This run uses the ASAP7 PDK with modified .lib files. The gates' delay, capacitance and power values were changed, so the results differ from those of the original ASAP7. The other PDK files (.lef, .gds, wire RC) are unchanged.

<file path="src/rtl/scratchpad_bank_arbiter.sv">
// scratchpad_bank_arbiter
//   Crossbar between NUM_REQ OBI-style requesters and NUM_BANKS word-interleaved
//   single-port SRAM banks. Each request decodes to one bank. Per-bank conflicts
//   are resolved in the same cycle, and each bank's read data is routed back to
//   the requester that won it, one cycle later.
//
//   Build option: define SCRATCHPAD_ARB_RR_EN for round-robin arbitration with
//   one rotating pointer per bank. Without it, the lowest requester index wins.
//
// Ports
//   clk_i, rst_i          clock, synchronous active-high reset
//   req_i/we_i [NUM_REQ]  request valid / write enable
//   be_i, addr_i, wdata_i per-requester byte enables, byte address, write data
//   gnt_o      [NUM_REQ]  combinational grant
//   rvalid_o   [NUM_REQ]  response valid, one cycle after the grant
//   rdata_o    [NUM_REQ]  response data (zero while rvalid_o is low)
//   bank_req_o/bank_we_o/bank_be_o/bank_addr_o/bank_wdata_o [NUM_BANKS]
//                         SRAM command per bank
//   bank_rdata_i [NUM_BANKS] SRAM read data, valid the cycle after bank_req_o
module scratchpad_bank_arbiter #(
  parameter int unsigned NUM_REQ         = 4,
  parameter int unsigned NUM_BANKS       = 4,
  parameter int unsigned BANK_ADDR_WIDTH = 13,
  parameter int unsigned DATA_WIDTH      = 32
) (
  input  logic                       clk_i,
  input  logic                       rst_i,
  input  logic [NUM_REQ-1:0]         req_i,
  input  logic [NUM_REQ-1:0]         we_i,
  input  logic [DATA_WIDTH/8-1:0]    be_i         [NUM_REQ],
  input  logic [31:0]                addr_i       [NUM_REQ],
  input  logic [DATA_WIDTH-1:0]      wdata_i      [NUM_REQ],
  output logic [NUM_REQ-1:0]         gnt_o,
  output logic [NUM_REQ-1:0]         rvalid_o,
  output logic [DATA_WIDTH-1:0]      rdata_o      [NUM_REQ],
  output logic [NUM_BANKS-1:0]       bank_req_o,
  output logic [NUM_BANKS-1:0]       bank_we_o,
  output logic [DATA_WIDTH/8-1:0]    bank_be_o    [NUM_BANKS],
  output logic [BANK_ADDR_WIDTH-1:0] bank_addr_o  [NUM_BANKS],
  output logic [DATA_WIDTH-1:0]      bank_wdata_o [NUM_BANKS],
  input  logic [DATA_WIDTH-1:0]      bank_rdata_i [NUM_BANKS]
);

  localparam int unsigned B  = $clog2(NUM_BANKS);
  localparam int unsigned IW = (NUM_REQ > 1) ? $clog2(NUM_REQ) : 1;

  logic [B-1:0]               req_bank [NUM_REQ];
  logic [BANK_ADDR_WIDTH-1:0] req_row  [NUM_REQ];
  logic [NUM_BANKS-1:0]       win_vld;
  logic [IW-1:0]              win_idx  [NUM_BANKS];
  logic [NUM_BANKS-1:0]       resp_vld;
  logic [IW-1:0]              resp_idx [NUM_BANKS];
  // Byte-offset and wrap-around address bits are deliberately ignored.
  logic                       addr_unused;

  always_comb begin
    addr_unused = 1'b0;
    for (int unsigned r = 0; r < NUM_REQ; r++) begin
      req_bank[r] = addr_i[r][2 +: B];
      req_row[r]  = addr_i[r][2+B +: BANK_ADDR_WIDTH];
      addr_unused = addr_unused ^ (^addr_i[r]);
    end
  end

`ifdef SCRATCHPAD_ARB_RR_EN
  logic [IW-1:0] rr_ptr [NUM_BANKS];
`endif

  // Per bank: first candidate found when scanning from the start index upward.
  always_comb begin
    logic [IW-1:0] cand;
    cand = '0;
    for (int unsigned k = 0; k < NUM_BANKS; k++) begin
      win_vld[k] = 1'b0;
      win_idx[k] = '0;
      for (int unsigned i = 0; i < NUM_REQ; i++) begin
`ifdef SCRATCHPAD_ARB_RR_EN
        cand = IW'((32'(rr_ptr[k]) + i) % NUM_REQ);
`else
        cand = IW'(i);
`endif
        if (!win_vld[k] && req_i[cand] && (req_bank[cand] == B'(k))) begin
          win_vld[k] = 1'b1;
          win_idx[k] = cand;
        end
      end
    end
  end

  always_comb begin
    gnt_o      = '0;
    bank_req_o = '0;
    bank_we_o  = '0;
    for (int unsigned k = 0; k < NUM_BANKS; k++) begin
      bank_be_o[k]    = '0;
      bank_addr_o[k]  = '0;
      bank_wdata_o[k] = '0;
      if (win_vld[k] && !rst_i) begin
        bank_req_o[k]        = 1'b1;
        bank_we_o[k]         = we_i[win_idx[k]];
        bank_be_o[k]         = be_i[win_idx[k]];
        bank_addr_o[k]       = req_row[win_idx[k]];
        bank_wdata_o[k]      = wdata_i[win_idx[k]];
        gnt_o[win_idx[k]]    = 1'b1;
      end
    end
  end

`ifdef SCRATCHPAD_ARB_RR_EN
  always_ff @(posedge clk_i) begin
    if (rst_i) begin
      for (int unsigned k = 0; k < NUM_BANKS; k++) rr_ptr[k] <= '0;
    end else begin
      for (int unsigned k = 0; k < NUM_BANKS; k++) begin
        if (bank_req_o[k]) rr_ptr[k] <= IW'((32'(win_idx[k]) + 1) % NUM_REQ);
      end
    end
  end
`endif

  always_ff @(posedge clk_i) begin
    if (rst_i) begin
      resp_vld <= '0;
      for (int unsigned k = 0; k < NUM_BANKS; k++) resp_idx[k] <= '0;
    end else begin
      resp_vld <= bank_req_o;
      for (int unsigned k = 0; k < NUM_BANKS; k++) resp_idx[k] <= win_idx[k];
    end
  end

  // A requester wins at most one bank, so at most one bank routes to each port.
  always_comb begin
    rvalid_o = '0;
    for (int unsigned r = 0; r < NUM_REQ; r++) rdata_o[r] = '0;
    for (int unsigned k = 0; k < NUM_BANKS; k++) begin
      if (resp_vld[k]) begin
        rvalid_o[resp_idx[k]] = 1'b1;
        rdata_o[resp_idx[k]]  = bank_rdata_i[k];
      end
    end
  end

endmodule

</file>
<file path="config.mk">
export PLATFORM = asap7
export DESIGN_NAME = scratchpad_bank_arbiter
export DESIGN_NICKNAME = d
export VERILOG_FILES = /design/src/rtl/scratchpad_bank_arbiter.sv
export SDC_FILE = /design/constraint.sdc
export NUM_CORES = 1
export LEC_CHECK = 0
export ABC_AREA = 1
export BUFFER_PORTS_ARGS = -buffer_cell BUFx2_ASAP7_75t_R
export CORE_AREA = 1 1 27.8 28
export CORNER = WC
export CTS_CLUSTER_DIAMETER = 50
export DETAILED_ROUTE_END_ITERATION = 8
export DIE_AREA = 0 0 28.8 29
export GPL_TIMING_DRIVEN = 0
export PLACE_DENSITY = 0.61
export SLEW_MARGIN = 10
export SYNTH_ARGS = -nofsm -noshare
export SYNTH_HDL_FRONTEND = slang
export SYNTH_SLANG_ARGS = --single-unit
export WC_NLDM_LIB_FILES = /design/modified/asap7sc7p5t_AO_RVT_SS_nldm_211120.lib /design/modified/asap7sc7p5t_INVBUF_RVT_SS_nldm_220122.lib /design/modified/asap7sc7p5t_OA_RVT_SS_nldm_211120.lib /design/modified/asap7sc7p5t_SIMPLE_RVT_SS_nldm_211120.lib /design/modified/asap7sc7p5t_SEQ_RVT_SS_nldm_220123.lib
</file>
<file path="constraint.sdc">
# times in ps, capacitances in fF
create_clock -name clk_i -period 790 [get_ports clk_i]
set_input_delay 158 -clock clk_i [delete_from_list [all_inputs] [get_ports clk_i]]
set_output_delay 158 -clock clk_i [all_outputs]
set_load 10 [all_outputs]
</file>
<file path="asap7_excerpts/config.mk">
# Excerpt of asap7/config.mk
# A value set with ?= is a default, which the design's own settings replace.
export DONT_USE_CELLS          = *x1p*_ASAP7* *xp*_ASAP7*
export DONT_USE_CELLS          += SDF* ICG*
export PLACE_DENSITY ?= 0.60
export MIN_ROUTING_LAYER       ?= M2
export MIN_CLK_ROUTING_LAYER   ?= M4
export MAX_ROUTING_LAYER       ?= M7
</file>
<file path="asap7_excerpts/tech.lef">
# Excerpt of asap7/lef/asap7_tech_1x_201209.lef
LAYER M1
  TYPE ROUTING ;
  DIRECTION VERTICAL ;
  PITCH 0.036 ;
  WIDTH 0.018 ;
END M1
LAYER M2
  TYPE ROUTING ;
  DIRECTION HORIZONTAL ;
  WIDTH 0.018 ;
  PITCH 0.045 0.036 ;
END M2
LAYER M3
  TYPE ROUTING ;
  DIRECTION VERTICAL ;
  PITCH 0.036 ;
  WIDTH 0.018 ;
END M3
LAYER M4
  TYPE ROUTING ;
  DIRECTION HORIZONTAL ;
  PITCH 0.048 ;
  WIDTH 0.024 ;
END M4
LAYER M5
  TYPE ROUTING ;
  DIRECTION VERTICAL ;
  PITCH 0.048 ;
  WIDTH 0.024 ;
END M5
LAYER M6
  TYPE ROUTING ;
  DIRECTION HORIZONTAL ;
  PITCH 0.064 ;
  WIDTH 0.032 ;
END M6
LAYER M7
  TYPE ROUTING ;
  DIRECTION VERTICAL ;
  PITCH 0.064 ;
  WIDTH 0.032 ;
  TYPE ROUTING ;
  DIRECTION VERTICAL ;
END M7
# Excerpt of asap7/lef/asap7sc7p5t_28_R_1x_220121a.lef
SITE asap7sc7p5t
  CLASS CORE ;
  SIZE 0.054 BY 0.270 ;
END asap7sc7p5t
</file>
<file path="asap7_excerpts/setRC.tcl">
# Excerpt of asap7/setRC.tcl
# kohm/um and fF/um, for estimates until the routed wires are extracted.
set_layer_rc -layer M2 -resistance 4.62311E-02 -capacitance 1.84542E-01
set_layer_rc -layer M3 -resistance 3.63251E-02 -capacitance 1.53955E-01
set_layer_rc -layer M4 -resistance 2.03083E-02 -capacitance 1.89434E-01
set_layer_rc -layer M5 -resistance 1.93005E-02 -capacitance 1.71593E-01
set_layer_rc -layer M6 -resistance 1.18619E-02 -capacitance 1.76146E-01
set_layer_rc -layer M7 -resistance 1.25311E-02 -capacitance 1.47030E-01
set_wire_rc -signal -resistance 3.23151E-02 -capacitance 1.73323E-01
set_wire_rc -clock -resistance 5.13971E-02 -capacitance 1.44549E-01
</file>
<file path="asap7_excerpts/modified/cells.lib">
/* Modified .lib (not the original ASAP7 values) */
/* Excerpt of the modified library that the flow read. It holds, for a selection of cell families,
   the type with the most total area after synthesis of the first run. Some cells of the worst setup
   path after layout of the first run are included. Some of that path's arcs have their delay table,
   with only the index points near the path's slews and loads. Of an arc's conditions, only those
   that set its delay on the path are kept. The other tables are samples, cut to their first index
   points. Units and nominal conditions, the same in each file, are given once. Other cells,
   attributes and tables are omitted. */
/* /design/modified/asap7sc7p5t_AO_RVT_SS_nldm_211120.lib (modified) */
library (asap7sc7p5t_AO_RVT_SS_nldm_211120) {
  delay_model : table_lookup;
  capacitive_load_unit (1,ff);
  leakage_power_unit : "1pW";
  time_unit : "1ps";
  voltage_unit : "1V";
  nom_voltage : 0.63;
  lu_table_template (delay_template_7x7_x1) {
    variable_1 : input_net_transition;
    variable_2 : total_output_net_capacitance;
  }
  power_lut_template (power_template_7x7_x1) {
    variable_1 : input_transition_time;
    variable_2 : total_output_net_capacitance;
  }
  cell (AOI21x1_ASAP7_75t_R) {
    area : 0.11664;
    leakage_power () {
      value : 1175.7;
    }
    pin (Y) {
      direction : output;
      function : "(!A1 * !B) + (!A2 * !B)";
      timing () {
        related_pin : "A1";
        timing_sense : negative_unate;
        timing_type : combinational;
        cell_rise (delay_template_7x7_x1) {
          index_1 ("10, 20, 40, 80");
          index_2 ("0.72, 1.44, 2.88");
          values ( \
            "15.8666, 20.7162, 30.1014", \
            "18.2612, 23.1364, 32.6067", \
            "21.7582, 27.4735, 37.407", \
            "26.4843, 33.6557, 45.6791" \
          );
        }
      }
      internal_power () {
        related_pin : "B";
        when : "(!A1 * !A2)";
        rise_power (power_template_7x7_x1) {
          index_1 ("5, 10");
          index_2 ("0.36, 0.72, 1.44");
          values ( \
            "0.260848, 0.264042, 0.267149", \
            "0.256352, 0.258046, 0.262443" \
          );
        }
      }
    }
    pin (A1) {
      direction : input;
      capacitance : 0.833855;
    }
    pin (A2) {
      direction : input;
      capacitance : 0.717135;
    }
    pin (B) {
      direction : input;
      capacitance : 0.863743;
    }
  }
}
/* /design/modified/asap7sc7p5t_INVBUF_RVT_SS_nldm_220122.lib (modified) */
library (asap7sc7p5t_INVBUF_RVT_SS_nldm_211120) {
  lu_table_template (delay_template_7x7_x1) {
    variable_1 : input_net_transition;
    variable_2 : total_output_net_capacitance;
  }
  power_lut_template (power_template_7x7_x1) {
    variable_1 : input_transition_time;
    variable_2 : total_output_net_capacitance;
  }
  cell (BUFx2_ASAP7_75t_R) {
    area : 0.0729;
    leakage_power () {
      value : 1452.14;
    }
    pin (Y) {
      direction : output;
      function : "A";
      timing () {
        related_pin : "A";
        timing_sense : positive_unate;
        timing_type : combinational;
        cell_fall (delay_template_7x7_x1) {
          index_1 ("5, 10");
          index_2 ("1.44, 2.88, 5.76");
          values ( \
            "27.1364, 31.6906, 39.4322", \
            "28.7554, 33.2949, 41.0475" \
          );
        }
      }
      internal_power () {
        related_pin : "A";
        rise_power (power_template_7x7_x1) {
          index_1 ("5, 10");
          index_2 ("1.44, 2.88");
          values ( \
            "0.202662, 0.211893", \
            "0.199861, 0.208782" \
          );
        }
      }
    }
    pin (A) {
      direction : input;
      capacitance : 0.511565;
    }
  }
  cell (INVx1_ASAP7_75t_R) {
    area : 0.04374;
    leakage_power () {
      value : 403.08;
    }
    pin (Y) {
      direction : output;
      function : "!A";
      timing () {
        related_pin : "A";
        timing_sense : negative_unate;
        timing_type : combinational;
        cell_rise (delay_template_7x7_x1) {
          index_1 ("10, 20");
          index_2 ("1.44, 2.88, 5.76");
          values ( \
            "18.0676, 28.2602, 48.5107", \
            "22.0317, 32.2472, 52.4737" \
          );
        }
      }
    }
    pin (A) {
      direction : input;
      capacitance : 0.4688;
    }
  }
}
/* /design/modified/asap7sc7p5t_OA_RVT_SS_nldm_211120.lib (modified) */
library (asap7sc7p5t_OA_RVT_SS_nldm_211120) {
  lu_table_template (delay_template_7x7_x1) {
    variable_1 : input_net_transition;
    variable_2 : total_output_net_capacitance;
  }
  power_lut_template (power_template_7x7_x1) {
    variable_1 : input_transition_time;
    variable_2 : total_output_net_capacitance;
  }
  cell (OAI21x1_ASAP7_75t_R) {
    area : 0.11664;
    leakage_power () {
      value : 1107.34;
    }
    pin (Y) {
      direction : output;
      function : "(!A1 * !A2) + (!B)";
      timing () {
        related_pin : "B";
        timing_sense : negative_unate;
        timing_type : combinational;
        when : "(!A1 * A2)";
        cell_rise (delay_template_7x7_x1) {
          index_1 ("40, 80");
          index_2 ("2.88, 5.76");
          values ( \
            "30.1347, 40.813", \
            "40.5498, 55.3336" \
          );
        }
      }
      internal_power () {
        related_pin : "B";
        when : "(!A1 * A2)";
        rise_power (power_template_7x7_x1) {
          index_1 ("5, 10");
          index_2 ("0.72, 1.44, 2.88");
          values ( \
            "0.348819, 0.353184, 0.357014", \
            "0.342619, 0.346974, 0.353149" \
          );
        }
      }
    }
    pin (A1) {
      direction : input;
      capacitance : 0.915134;
    }
    pin (A2) {
      direction : input;
      capacitance : 0.778187;
    }
    pin (B) {
      direction : input;
      capacitance : 1.03913;
    }
  }
}
/* /design/modified/asap7sc7p5t_SIMPLE_RVT_SS_nldm_211120.lib (modified) */
library (asap7sc7p5t_SIMPLE_RVT_SS_nldm_211120) {
  lu_table_template (delay_template_7x7_x1) {
    variable_1 : input_net_transition;
    variable_2 : total_output_net_capacitance;
  }
  cell (AND2x2_ASAP7_75t_R) {
    area : 0.08748;
    leakage_power () {
      value : 2168.12;
    }
    pin (Y) {
      direction : output;
      function : "(A * B)";
      timing () {
        related_pin : "B";
        timing_sense : positive_unate;
        timing_type : combinational;
        cell_rise (delay_template_7x7_x1) {
          index_1 ("20, 40, 80");
          index_2 ("1.44, 2.88");
          values ( \
            "31.8765, 37.373", \
            "37.9799, 43.454", \
            "46.9175, 52.5532" \
          );
        }
      }
    }
    pin (A) {
      direction : input;
      capacitance : 0.443021;
    }
    pin (B) {
      direction : input;
      capacitance : 0.485484;
    }
  }
  cell (NAND2x1_ASAP7_75t_R) {
    area : 0.08748;
    leakage_power () {
      value : 683.333;
    }
    pin (Y) {
      direction : output;
      function : "(!A) + (!B)";
      timing () {
        related_pin : "A";
        timing_sense : negative_unate;
        timing_type : combinational;
        cell_rise (delay_template_7x7_x1) {
          index_1 ("5, 10, 20");
          index_2 ("0.72, 1.44");
          values ( \
            "21.4366, 28.2339", \
            "23.7912, 30.6469", \
            "28.8575, 35.6715" \
          );
        }
      }
    }
    pin (A) {
      direction : input;
      capacitance : 0.712172;
    }
    pin (B) {
      direction : input;
      capacitance : 0.711822;
    }
  }
  cell (NOR2x1_ASAP7_75t_R) {
    area : 0.08748;
    leakage_power () {
      value : 743.892;
    }
    pin (Y) {
      direction : output;
      function : "(!A * !B)";
    }
    pin (A) {
      direction : input;
      capacitance : 0.968411;
    }
    pin (B) {
      direction : input;
      capacitance : 0.984324;
    }
  }
  cell (NOR2x2_ASAP7_75t_R) {
    area : 0.1458;
    pin (Y) {
      direction : output;
      function : "(!A * !B)";
      timing () {
        related_pin : "A";
        timing_sense : negative_unate;
        timing_type : combinational;
        cell_fall (delay_template_7x7_x1) {
          index_1 ("20, 40, 80");
          index_2 ("1.44, 2.88, 5.76");
          values ( \
            "27.0495, 32.8007, 43.9424", \
            "36.6346, 44.0185, 55.9502", \
            "50.4555, 60.3576, 76.5383" \
          );
        }
      }
    }
    pin (A) {
      direction : input;
      capacitance : 1.86443;
    }
    pin (B) {
      direction : input;
      capacitance : 1.98504;
    }
  }
  cell (OR3x1_ASAP7_75t_R) {
    area : 0.08748;
    leakage_power () {
      value : 1273.84;
    }
    pin (Y) {
      direction : output;
      function : "(A) + (B) + (C)";
      timing () {
        related_pin : "A";
        timing_sense : positive_unate;
        timing_type : combinational;
        cell_rise (delay_template_7x7_x1) {
          index_1 ("5, 10");
          index_2 ("0.72, 1.44, 2.88");
          values ( \
            "26.1811, 32.8137, 45.5231", \
            "28.5546, 35.2198, 47.9891" \
          );
        }
      }
    }
    pin (A) {
      direction : input;
      capacitance : 0.554671;
    }
    pin (B) {
      direction : input;
      capacitance : 0.516012;
    }
    pin (C) {
      direction : input;
      capacitance : 0.516538;
    }
  }
}
/* /design/modified/asap7sc7p5t_SEQ_RVT_SS_nldm_220123.lib (modified) */
library (asap7sc7p5t_SEQ_RVT_SS_nldm_220123) {
  lu_table_template (delay_template_7x7) {
    variable_1 : input_net_transition;
    variable_2 : total_output_net_capacitance;
  }
  cell (DFFHQNx1_ASAP7_75t_R) {
    area : 0.2916;
    leakage_power () {
      value : 3022.31;
    }
    pin (QN) {
      direction : output;
      function : "IQN";
      timing () {
        related_pin : "CLK";
        timing_sense : non_unate;
        timing_type : rising_edge;
        cell_rise (delay_template_7x7) {
          index_1 ("5, 10");
          index_2 ("0.72, 1.44, 2.88");
          values ( \
            "74.405, 82.6575, 96.1705", \
            "76.3565, 84.6034, 98.1229" \
          );
        }
      }
    }
    pin (CLK) {
      direction : input;
      capacitance : 0.339445;
    }
    pin (D) {
      direction : input;
      capacitance : 0.398792;
    }
    ff (IQN,IQNN) {
      clocked_on : "CLK";
      next_state : "!D";
    }
  }
}
</file>
Results with the modified .lib:
# [After elaboration in Yosys (flattened, before gate mapping)]
# Memory sizes are Yosys's and may differ from the RTL's.
# Index checks and enable logic that the tools add are counted.
[word_totals] ff_bits=4 latch_bits=0 mem_bits_rw=8 mem_bits_ro=0 inputBits=410 output_inout_bits=340 wordCells=260 mem_count=1
[memory_table] memory="resp_idx" depth=4 word_bits=2 rd=4 rd_ports_with_merged_regs=0 write_ports=4 line="52" rtl="logic [IW-1:0] resp_idx [NUM_BANKS];"
[op_classes] add_sub_neg=0 mul=0 div_mod_pow=0 magnitude_cmp=28 n_eq_ne=12 shift=0 mux=138 bitwise=19 n_reduce_logical=61
[op_table] op="128-bit 2-to-1 mux" n=4
[op_table] op="32-bit 2-to-1 mux" n=16
[op_table] op="128-bit bitwise mux" n=3
[op_table] op="32-bit binary-select mux with 2-bit select" n=4
[op_table] op="32-bit demux with 2-bit select" n=4
[op_table] op="13-bit 2-to-1 mux" n=12
[op_table] op="128-bit AND" n=1
[op_table] op="13-bit binary-select mux with 2-bit select" n=4
[op_table] op="4-bit 2-to-1 mux" n=20
[op_table] op="1-bit logical AND" n=44
[op_table] op="1-bit 2-to-1 mux" n=43
[op_table] op="4-bit binary-select mux with 2-bit select" n=4
[op_table] op="3-bit greater-or-equal comparator (second input constant)" n=8
[op_table] op="2-bit by 3-bit < comparator with 1-bit output (second input constant)" n=8
[op_table] op="2-bit 2-to-1 mux" n=12
[op_table] op="2-bit NOT with 3-bit output" n=8
[op_table] op="4-bit OR" n=6
[op_table] op="1-bit demux with 2-bit select" n=8
[op_table] op="2-bit equality test (second input constant)" n=8
[op_table] op="2-bit by 1-bit greater-or-equal comparator with 1-bit output (second input constant)" n=8
[op_table] op="1-bit zero test" n=13
[op_table] op="3-bit by 1-bit < comparator with 1-bit output (second input constant)" n=4
[op_table] op="1-bit binary-select mux with 2-bit select" n=4
[op_table] op="2-bit by 1-bit equality test with 1-bit output (second input constant)" n=4
[op_table] op="2 further kinds" n=8

# [Longest topological paths before layout]
# Gate-level depths: netlist of the first run.
[logic_depth] depth_word=26 ltp_mapped=10 depth_no_buf=8

# [Worst setup path after synthesis of the first run]
# Ideal clock, no wire load.
[synth_path] kind="input -> output" startpoint="input port addr_i[99] (netlist bit)" endpoint="output port bank_addr_o[30] (netlist bit)" t_arrival_ps=536.2 required_time_ps=632.0 setup_slack_ps=95.8 path_stages=10 path_buffers=3 path_cell_list="BUFx3 > INVx2 > AND3x4 > NOR2x1 > OAI21x1 > BUFx3 > BUFx2 > AOI21x1 > OAI21x1 > AOI21x1"
[synth_lines] element="start: declaration" line="31" rtl="input logic [31:0] addr_i [NUM_REQ],"
[synth_lines] element="end: declaration" line="39" rtl="output logic [BANK_ADDR_WIDTH-1:0] bank_addr_o [NUM_BANKS],"

# [Use of the excerpt's cells after synthesis of the first run]
[synth_cells_by_type] cell="OAI21x1" n=504 total_area_um2=58.787
[synth_cells_by_type] cell="AOI21x1" n=461 total_area_um2=53.771
[synth_cells_by_type] cell="BUFx2" n=279 total_area_um2=20.339
[synth_cells_by_type] cell="INVx1" n=363 total_area_um2=15.878
[synth_cells_by_type] cell="AND2x2" n=108 total_area_um2=9.448
[synth_cells_by_type] cell="DFFHQNx1" n=12 total_area_um2=3.499
[synth_cells_by_type] cell="NAND2x1" n=12 total_area_um2=1.050
[synth_cells_by_type] cell="NOR2x1" n=11 total_area_um2=0.962
[synth_cells_by_type] cell="OR3x1" n=5 total_area_um2=0.437
[synth_cells_by_type] cell="other types (14)" n=725 total_area_um2=84.826
[synth_cells_by_type] cell="total" n=2480 total_area_um2=248.997

# [Slew, load and delay along the final worst setup path of the first run]
# Loads are pin plus wire capacitance. Wire resistance can move a delay away from a plain table lookup.
[layout_launch] kind="input -> output" port_arrival_ps=158.0
[layout_arcs] cell="BUFx2" pins="A -> Y" edge_in_out="fall -> fall" wire_delay_in_ps=0.4 in_slew_ps=1.2 output_load_fF=1.89 cell_delay_ps=27.3 out_arrival_ps=185.7
[layout_arcs] cell="INVx1" pins="A -> Y" edge_in_out="fall -> rise" wire_delay_in_ps=0.2 in_slew_ps=17.0 output_load_fF=1.71 cell_delay_ps=22.7 out_arrival_ps=208.5
[layout_arcs] cell="AND3x2" pins="A -> Y" edge_in_out="rise -> rise" wire_delay_in_ps=0.2 in_slew_ps=32.5 output_load_fF=7.89 cell_delay_ps=69.3 out_arrival_ps=277.9
[layout_arcs] cell="NOR2x2" pins="A -> Y" edge_in_out="rise -> fall" wire_delay_in_ps=0.8 in_slew_ps=68.0 output_load_fF=1.67 cell_delay_ps=47.8 out_arrival_ps=326.4
[layout_arcs] cell="OAI21x1" pins="B -> Y" edge_in_out="fall -> rise" wire_delay_in_ps=0.1 in_slew_ps=44.5 output_load_fF=2.93 cell_delay_ps=31.3 out_arrival_ps=357.8
[layout_arcs] cell="BUFx3" pins="A -> Y" edge_in_out="rise -> rise" wire_delay_in_ps=0.6 in_slew_ps=61.3 output_load_fF=7.02 cell_delay_ps=51.2 out_arrival_ps=409.6
[layout_arcs] cell="BUFx2" pins="A -> Y" edge_in_out="rise -> rise" wire_delay_in_ps=0.3 in_slew_ps=40.4 output_load_fF=9.64 cell_delay_ps=61.6 out_arrival_ps=471.6
[layout_arcs] cell="AND2x2" pins="B -> Y" edge_in_out="rise -> rise" wire_delay_in_ps=1.2 in_slew_ps=76.9 output_load_fF=1.12 cell_delay_ps=44.9 out_arrival_ps=517.7
[layout_arcs] cell="OAI21x1" pins="B -> Y" edge_in_out="rise -> fall" wire_delay_in_ps=0.1 in_slew_ps=17.5 output_load_fF=0.98 cell_delay_ps=18.0 out_arrival_ps=535.8
[layout_arcs] cell="AOI21x1" pins="A1 -> Y" edge_in_out="fall -> rise" wire_delay_in_ps=0.1 in_slew_ps=25.2 output_load_fF=1.84 cell_delay_ps=26.8 out_arrival_ps=562.7
[layout_arcs] cell="BUFx2" pins="A -> Y" edge_in_out="rise -> rise" wire_delay_in_ps=0.4 in_slew_ps=54.3 output_load_fF=10.33 cell_delay_ps=68.1 out_arrival_ps=631.2
[layout_capture] t_arrival_ps=632.6 required_time_ps=632.0 setup_slack_ps=-0.6

Results with the modified .lib:
==> summary.txt, run 1 <==
GRT Util Overall = 17.5%
Final setup vio count = 3
Die height = 29 µm
Max Fclk = 1.26 GHz
Critical Path, Cell by Cell = BUFx2 > INVx1 > AND3x2 > NOR2x2 > OAI21x1 > BUFx3 > BUFx2 > AND2x2 > OAI21x1 > AOI21x1 > BUFx2
Worst hold path startpoint = addr_i[99]
Worst Setup Start Kind = input pin
Worst Slack Setup Final = -0.590 ps
Routability Congestion = 0.674
Routed Wire Length = 12.8 mm
Final ANT Viol Nets = 0
Area Growth Syn to Fin = 23.6%
Final min period = 791 ps
Syn Nets = 2890
Iter 0 DRT Violations = 366
Final Cycle Share = 100%
Largest family of logic cells by synthesized area = compound AO/OA/AOI/OAI gates
Slew Viols, Final = 0
Maximum VDD drop = 0.000959 V
FP Rows = 99
Min-Delay Endpoint = resp_idx[2][1]$_SDFF_PP0_
First-pass GRT wire length = 17.4 mm
CTS root buf = BUFx8
Post-synthesis simple-gate area fraction = 6.12%
Io pins = 750
Final non-filler cell total = 3416
Die X = 28.8 µm
Max Cap Violations = 0
Dpl hpwl = 10.3 mm
DR vias/cell = 8.55
Final hold slack = 170 ps
Crit path top cell by count = BUFx2
Largest net degree at the start of global routing = 11
Num CTS Buffers = 3
Failing checks = negative setup slack
CTS tree = built
# DRC = 0
Vias = 29191
Nets@finish = 3579
Syn. warnings = 1
Area post-placement = 306 µm²
Starting Density = 34.8%
Hold WC Path Type = in2reg
Worst-path fanout max = 10
Final hold vios = 0
Netlist cell types = 23
CORE AREA = 714 µm²
Vias in the first global route = 24786
H-tree levels = 1
Pre-CTS setup slack = -65.7 ps
Adder-Cell Fraction of Synth Area = 0%
IO buf count = 679
Avg Cell Area, Syn = 0.100 µm²
Synthesized instance count = 2480
Clk sinks = 12
1st-pass router iterations = 4
Ratio of cells with drive above 1 in the final layout = 45.1%
# diodes = 0
Setup crit end kind = output pin
WHS Path Cells = 4
Mapped cell area = 249 µm²
Pwr per Cell Area = 1660 mW/mm²
Die Area = 835 µm²
Total grt overflow = 0
Status = finished with violations
Rel. slew slack = 52.6%
CTS Buffer Depth = 2
Area share of xor/xnor cells in the synthesized design = 0%
CTS Hold Bufs = 0
Top_reg_cell synth = DFFHQNx1
Register bit total from synthesis = 12
CP max stage cell = AND3x2
CP max stage delay = 69 ps
Pleak = 2900 nW
Setup CP Type = in2out
Post-route cell area = 308 µm²
Fraction of registers with async set/reset = 0%
Worst-path clk slew = 15 ps
Compound-Gate Fraction of Synth Area = 77.1%
Avg WL per Cell = 3.74 µm
Critical Path AT = 633 ps
Worst Max-Slew Pin Slew = 152 ps
Setup crit start = addr_i[67]
Req. time, crit path = 632 ps
Placed cells = 3407
Pwr Total = 0.511 mW
Register area share after synthesis = 1.41%
[cell families (layout without fill, tap and decap cells)]
group / Yosys count / after routing
DFF: 12 / 12
buffers and inverters: 662 / 1350
AOI/OAI and AO/OA: 1635 / 1635
and+or+nand+nor: 171 / 171
[synth_stat cells, drive strengths merged (12+ instances only)]
cell / instances / area share (%)
DFFHQN: 12 / 1.4
AND3: 30 / 1.1
OAI21: 504 / 24
AND2: 108 / 3.8
AOI211: 104 / 7.3
OA21: 324 / 13
BUF: 296 / 8.9
NAND2: 13 / 0.48
AO21: 113 / 4.0
AOI22: 97 / 5.7
INV: 366 / 6.4
AO22: 32 / 1.7
AOI21: 461 / 22
[area by class of cell]
cell class / count / area, µm²
Sequential cell: 12 / 3.50
Tap cell: 248 / 7.23
Inverter: 366 / 16.1
Multi-Input combinational cell: 1806 / 208
Buffer: 296 / 22.7
Timing Repair Buffer: 684 / 50.2
Fill cell: 4321 / 407
Clock buffer: 4 / 0.612
[how the worst max path moves through the flow]
stage                                   end  slack (ps)  cells past startpoint
after CTS                 bank_wdata_o[113]          -6                     10
after detailed placement    bank_addr_o[23]         -66                     10
after global placement      bank_addr_o[23]         -57                     10
after floorplan             bank_addr_o[30]          96                     10
final                       bank_addr_o[36]        -0.6                     11
after global routing        bank_addr_o[36]          -1                     11
[per-stage QoR]
stage	util, %	setup TNS, ps
after global placement	42.8	-2893
after global routing	43.1	-2.06
after CTS	42.9	-38.6
after floorplan	-	0
final	43.1	-1.37
after detailed placement	42.8	-3064
[timing repair]
action	CTS	global route
setup buffers	4	1
endpoints found under the setup margin	129	145
gates cloned	0	0
pin swaps	2	1
resized for setup	10	50
[cells in the final DEF, fill, tap and decap left out, types with 2 or more instances in the layout]
| master | synthesis | routed |
|---|---|---|
| BUFx4f | 9 | 9 |
| BUFx3 | 7 | 60 |
| INVx1 | 363 | 357 |
| AO21x1 | 113 | 113 |
| AO22x1 | 32 | 32 |
| BUFx6f | 1 | 2 |
| BUFx2 | 279 | 910 |
| OA21x2 | 324 | 324 |
| INVx2 | 3 | 9 |
| DFFHQNx1 | 12 | 12 |
| OR4x1 | 3 | 3 |
| AOI211x1 | 104 | 104 |
| AND3x1 | 29 | 28 |
| NOR2x1 | 11 | 10 |
| BUFx8 | 0 | 3 |
| NAND2x1 | 12 | 12 |
| AND2x2 | 108 | 108 |
| AOI22x1 | 97 | 97 |
| AOI21x1 | 461 | 461 |
| OAI21x1 | 504 | 504 |
| OR3x1 | 5 | 5 |
[registers in the layout (all words and copies together) (netlist names)]
signal,count
resp_idx,8
resp_vld,4
[per-layer routing]
metal	GRT usage [%]	wire, µm	vias up
M1	-	-	10062
M2	38.1	4140	15546
M3	33.9	5730	3082
M4	8.89	2280	481
M5	4.38	593	10
M6	0.0294	2	10
M7	0.296	28	-
[power breakdown]
part	internal (mW)	switching, mW
Sequential	0.0192	0.000358
Clock	0.0169	0.00385
Combinational	0.191	0.277
[worst max-delay path: cells and delay by family]
family,cells,cell delay (ps)
buffers and inverters,5,231
and+or+nand+nor,3,162
AOI/OAI and AO/OA,3,76
No activity file was read; power rests on OpenSTA's default activity.
==> inputs of run 2 (changes only) <==
Settings changed: PLACE_DENSITY 0.61 to default, SLEW_MARGIN 10 to 20.
Results with the modified .lib:
==> run 2 against run 1 <==
  * The flow still finishes with violations (negative setup slack)
  * Worst hold slack gained 4.5 ps
  * Clock power fell by 12%
  * First-iteration DRC count down 17%
  * Sequential cell count did not move
  * Cell count is essentially flat
==> summary.txt, run 2 (synthesis gave the netlist of run 1 again) <==
Status = finished with violations
Failing checks = negative setup slack
CP Buf/Inv Count = 5 (unchanged)
CTS tree = built
Critical Path AT = 636 ps (+4 ps)
Critical Path, Cell by Cell = BUFx2 > INVx1 > AND3x2 > NOR2x1 > OAI21x1 > BUFx3 > BUFx2 > AOI21x1 > OAI21x1 > AOI21x1 > BUFx2
Req. time, crit path = 632 ps (about the same)
Wire length on M2 = 4.17 mm (+0.70%)
Clk sinks = 12 (unchanged)
Top Registers = resp_idx (8), resp_vld (4)
Die height = 29 µm (unchanged)
Die Area = 835 µm² (unchanged)
CTS root buf = BUFx8
Routed Wire Length = 12.9 mm (+0.67%)
Slew Viols, Final = 0 (unchanged)
Largest register FFs = 8 (unchanged)
CP max stage cell = BUFx2
Maximum VDD drop = 0.000836 V (-13%)
CTS Buffer Depth = 2 (unchanged)
CTS Hold Bufs = 0 (unchanged)
Area post-placement = 306 µm² (unchanged)
CORE AREA = 714 µm² (unchanged)
Io pins = 750 (unchanged)
Ratio of cells with drive above 1 in the final layout = 45.2% (+0.049 points)
Register area = 3.50 µm² (unchanged)
Worst-path clk slew = 15 ps (about the same)
First-pass GRT wire length = 17.4 mm (+0.27%)
Fillers = 4298 (-0.53%)
Worst Setup Start Kind = input pin
Largest Register = resp_idx
Vias = 29493 (+1.0%)
Crit path top cell by count = BUFx2
Final min period = 794 ps (+3.67 ps)
Unrepaired setup endpoints after global routing = true
Rel. slew slack = 54.0% (+1.4 points)
Commonest non-fill, non-tap cell in the layout = BUFx2
H-tree levels = 1 (unchanged)
Nets@finish = 3581 (+0.056%)
Largest net degree at the start of global routing = 11 (unchanged)
Worst Max-Slew Pin Slew = 147 ps (-4.42 ps)
Footprint of the multi-input gates = 208 µm² (unchanged)
Final Cycle Share = 101% (+0.46 points)
M4 WL = 2.40 mm (+5.4%)
Worst Slack Setup Final = -4.26 ps (-3.67 ps)
Pwr per Cell Area = 1650 mW/mm² (-0.35%)
Max Cap Violations = 0 (unchanged)
# DRC = 0 (unchanged)
Iter 0 DRT Violations = 304 (-17%)
FP Rows = 99 (unchanged)
Placed cells = 3407 (unchanged)
Worst-path fanout max = 10 (unchanged)
Pleak = 2910 nW (+0.19%)
# diodes = 0 (unchanged)
Num CTS Buffers = 3 (unchanged)
Area Growth Syn to Fin = 23.7% (about the same)
Final hold vios = 0 (unchanged)
WHS Path Cells = 4 (unchanged)
DR WL M3 = 5.70 mm (-0.44%)
Dpl hpwl = 10.3 mm (+0.34%)
Final ANT Viol Nets = 0 (unchanged)
Commonest non-fill, non-tap cells in the layout = 912 x BUFx2, 504 x OAI21x1, 461 x AOI21x1
Avg WL per Cell = 3.76 µm (+0.64%)
CP max stage delay = 76 ps (+7 ps)
Setup crit end kind = output pin
GRT Util Overall = 17.5% (+0.049 points)
Hold WC Path Type = in2reg
Total grt overflow = 0 (unchanged)
Final non-filler cell total = 3417 (+0.029%)
IO buf count = 679 (unchanged)
Routability Congestion = 0.660 (-2.0%)
Starting Density = 34.8% (unchanged)
Setup CP Type = in2out
Max Fclk = 1.26 GHz (-0.46%)
Final setup vio count = 9 (+6)
Critical path depth in cells = 11 (unchanged)
Final hold slack = 175 ps (+4.52 ps)
Post-route cell area = 308 µm² (about the same)
Die X = 28.8 µm (unchanged)
Crit-path leading delay family = buffers and inverters
DR vias/cell = 8.63 (+1.0%)
1st-pass router iterations = 4 (unchanged)
Vias in the first global route = 24828 (+0.17%)
## run 2: cell types whose count changed in the layout (fill, tap and decap cells not counted)
| cell | previous run | this run |
|---|---|---|
| BUFx3 | 60 | 56 |
| INVx2 | 9 | 10 |
| INVx1 | 357 | 356 |
| NAND2x1 | 12 | 11 |
| NAND2x2 | 1 | 2 |
| BUFx2 | 910 | 912 |
| BUFx6f | 2 | 3 |
| BUFx4f | 9 | 11 |
| NOR2x2 | 1 | 0 |
| NOR2x1 | 10 | 11 |
## run 2: final cells by class
type	count	area share, %
Multi-Input combinational cell	1806	67.4
Inverter	366	5.24
Timing Repair Buffer	686	16.4
Clock buffer	3	0.170
Sequential cell	12	1.14
Tap cell	248	2.35
Buffer	296	7.34
## run 2: repair_timing
item / in CTS / in global routing
gates resized for setup: 10 / 53
pin swaps: 3 / 1
endpoints found under the setup margin: 104 / 154
setup buffers: 4 / 3
## run 2: worst paths after layout
kind / start / to / slack, ps
worst min-delay path: addr_i[99] / resp_idx[2][1]$_SDFF_PP0_ / 175
worst max-delay path: addr_i[67] / bank_addr_o[28] / -4
## run 2: metal layers
| layer | share of wire (%) | vias to the layer above | track usage [%] |
|---|---|---|---|
| M1 | - | 10065 | - |
| M3 | 44 | 3257 | 33.7 |
| M7 | 0.039 | - | 0 |
| M2 | 32 | 15694 | 37.8 |
| M5 | 4.4 | 12 | 4.05 |
| M6 | 0.062 | 2 | 0 |
| M4 | 19 | 463 | 10.2 |
## run 2: stage by stage
step	setup slack [ps]	TNS (ps)	util (%)	total power, mW
global route	-1.21	-3.78	43.1	0.520
floorplan	95.8	0	-	0.353
CTS	-5.84	-28.6	42.9	0.501
detailed placement	-67.6	-2850	42.8	0.481
global placement	-70.8	-3326	42.8	0.480
finish	-4.26	-19.2	43.1	0.510
## run 2: where the power goes
| part | switching (mW) | internal (mW) |
|---|---|---|
| clock network | 0.00353 | 0.0148 |
| logic | 0.278 | 0.191 |
| registers | 0.000378 | 0.0192 |
==> inputs of run 3 (changes only) <==
Settings changed: TNS_END_PERCENT from default to 10.
Clock period 790 ps to 805 ps, I/O delays scaled along.
Results with the modified .lib:
==> run 3 against run 2 <==
  * The flow still finishes with violations (negative setup slack)
  * Cell count is the same
  * Power shrank 2.1%
  * Clock-buffer cell count is the same
  * Sequential power is essentially flat
  * Critical path type unchanged
  * Cell area shrank 0.17%
  * Routed wire length shrank 0.28%
  * Clock power shrank 2%
  * Non-clock buffer count is the same
  * Largest cell class unchanged
  * Core utilization shrank 0.071 points
  * Global-route usage is essentially flat
  * Sequential share of layout area is essentially flat
==> summary.txt, run 3 (synthesis gave the netlist of run 1 again) <==
Status = finished with violations
Failing checks = negative setup slack
GRT Util Overall = 17.5% (about the same)
Nets@finish = 3581 (unchanged)
CTS tree = built
Final hold vios = 0 (unchanged)
Worst Setup Start Kind = input pin
Critical Path, Cell by Cell = BUFx2 > AND3x1 > AOI21x1 > OAI21x1 > INVx1 > BUFx2 > OAI21x1 > AOI21x1 > BUFx2
Fraction of power spent switching nets = 55.3% (+0.082 points)
Max Cap Violations = 0 (unchanged)
Final min period = 806 ps
Worst Max-Slew Pin Slew = 171 ps (+23.9 ps)
Die X = 28.8 µm (unchanged)
Pleak = 2890 nW (-0.65%)
IO buf count = 679 (unchanged)
Iter 0 DRT Violations = 331 (+8.9%)
FP Rows = 99 (unchanged)
Pwr Total = 0.499 mW (-2.1%)
CTS Buffer Depth = 2 (unchanged)
Worst Slack Setup Final = -0.731 ps (+3.53 ps)
Setup TNS = -0.731 ps (+18.5 ps)
Largest Register = resp_idx
Footprint of the multi-input gates = 207 µm² (about the same)
Total grt overflow = 0 (unchanged)
Final core utilization = 43.0% (-0.071 points)
Vias in the first global route = 24819 (-0.036%)
Net Sw Power = 0.276 mW (-2.0%)
Clk sinks = 12 (unchanged)
Logic pwr share = 92.5% (about the same)
Avg WL per Cell = 3.75 µm (-0.28%)
Ratio of cells with drive above 1 in the final layout = 45.1% (-0.095 points)
Routability Congestion = 0.660 (unchanged)
DR vias/cell = 8.59 (-0.52%)
Unrepaired setup endpoints after global routing = true
Largest register FFs = 8 (unchanged)
Area Growth Syn to Fin = 23.5%
Post-route cell area = 308 µm² (-0.17%)
Clock power frac = 3.6% (about the same)
Rel. slew slack = 46.5% (-7.5 points)
CORE AREA = 714 µm² (unchanged)
Pwr per Cell Area = 1620 mW/mm² (-1.9%)
Final non-filler cell total = 3417 (unchanged)
First-pass GRT wire length = 17.4 mm (about the same)
Wire length on M2 = 4.16 mm (-0.14%)
Dpl hpwl = 10.3 mm (unchanged)
CTS root buf = BUFx8
Commonest non-fill, non-tap cells in the layout = 939 x BUFx2, 504 x OAI21x1, 461 x AOI21x1
Req. time, crit path = 644 ps (+12 ps)
Area post-placement = 306 µm² (unchanged)
Final Cycle Share = 100%
Io pins = 750 (unchanged)
Vias = 29341 (-0.52%)
Fillers = 4290 (-0.19%)
Hold WC Path Type = in2reg
Routed Wire Length = 12.8 mm (-0.28%)
DR WL M3 = 5.70 mm (about the same)
H-tree levels = 1 (unchanged)
Die Area = 835 µm² (unchanged)
Internal Pwr Total = 0.220 mW (-2.3%)
Sequential share of power = 3.9% (about the same)
Register area = 3.50 µm² (unchanged)
Placed cells = 3407 (unchanged)
CP max stage delay = 97 ps (+21 ps)
Commonest non-fill, non-tap cell in the layout = BUFx2
Slew Viols, Final = 0 (unchanged)
Top Registers = resp_idx (8), resp_vld (4)
Die height = 29 µm (unchanged)
Setup CP Type = in2out
Critical Path AT = 645 ps (+8 ps)
Maximum VDD drop = 0.000823 V (-1.6%)
# diodes = 0 (unchanged)
Num CTS Buffers = 3 (unchanged)
Max Fclk = 1.24 GHz
Final ANT Viol Nets = 0 (unchanged)
M4 WL = 2.38 mm (-0.71%)
Final setup vio count = 1 (-8)
CTS Hold Bufs = 0 (unchanged)
Largest net degree at the start of global routing = 11 (unchanged)
Worst-path fanout max = 10 (unchanged)
Setup crit end kind = output pin
Worst-path clk slew = 15 ps (about the same)
CP max stage cell = BUFx2
Starting Density = 34.8% (unchanged)
Crit path top cell by count = BUFx2
1st-pass router iterations = 6 (+2)
# DRC = 0 (unchanged)
==> run 3: layout make-up <==
cell class                 instances  area share, %
multi-input combinational       1806           67.5
buffer                           296           7.28
timing repair buffer             686           16.4
clock buffer                       3          0.171
tap                              248           2.35
sequential                        12           1.14
inverter                         366           5.24
==> run 3: path summary, 6_finish.rpt <==
check / slack, ps / startpoint / cells after the start / endpoint
hold / removal: 178 / addr_i[99] / 4 / resp_idx[2][1]$_SDFF_PP0_
setup / recovery: -0.7 / req_i[1] / 9 / bank_addr_o[10]
==> run 3: metrics by stage <==
stage               hold WS, ps  setup slack [ps]
finish                      178            -0.731
CTS                         176             -2.67
floorplan                   208               105
detailed placement          237             -58.6
global placement            237             -61.8
global route                186             -2.03
==> run 3: power groups by stage <==
stage,combinational [mW],sequential [mW],clock [mW]
after global placement,0.452,0.0197,0
after CTS,0.455,0.0193,0.0182
after global routing,0.471,0.0193,0.0188
after floorplan,0.327,0.0196,0
final,0.461,0.0193,0.0180
after detailed placement,0.453,0.0197,0
==> run 3: critical path: cells and delay by family <==
kind,cells,cell delay (ps)
buffers and inverters,4,282
AOI/OAI and AO/OA,4,158
and+or+nand+nor,1,35
==> run 3: timing repair <==
item,4_1_cts,5_1_grt
setup buffers,3,4
hold endpoints to repair,0,0
gates resized for setup,15,17
setup endpoints to repair,72,119
cloned,0,0
pin swaps,2,2
==> run 3: per-layer routing <==
metal  global-route usage [%]  share of wire (%)  vias up
M7                          0              0.039        -
M6                          0             0.0078        4
M5                       4.05                4.4        6
M4                       10.2                 19      426
M3                       33.7                 44     3237
M2                       37.8                 32    15603
M1                          -                  -    10065
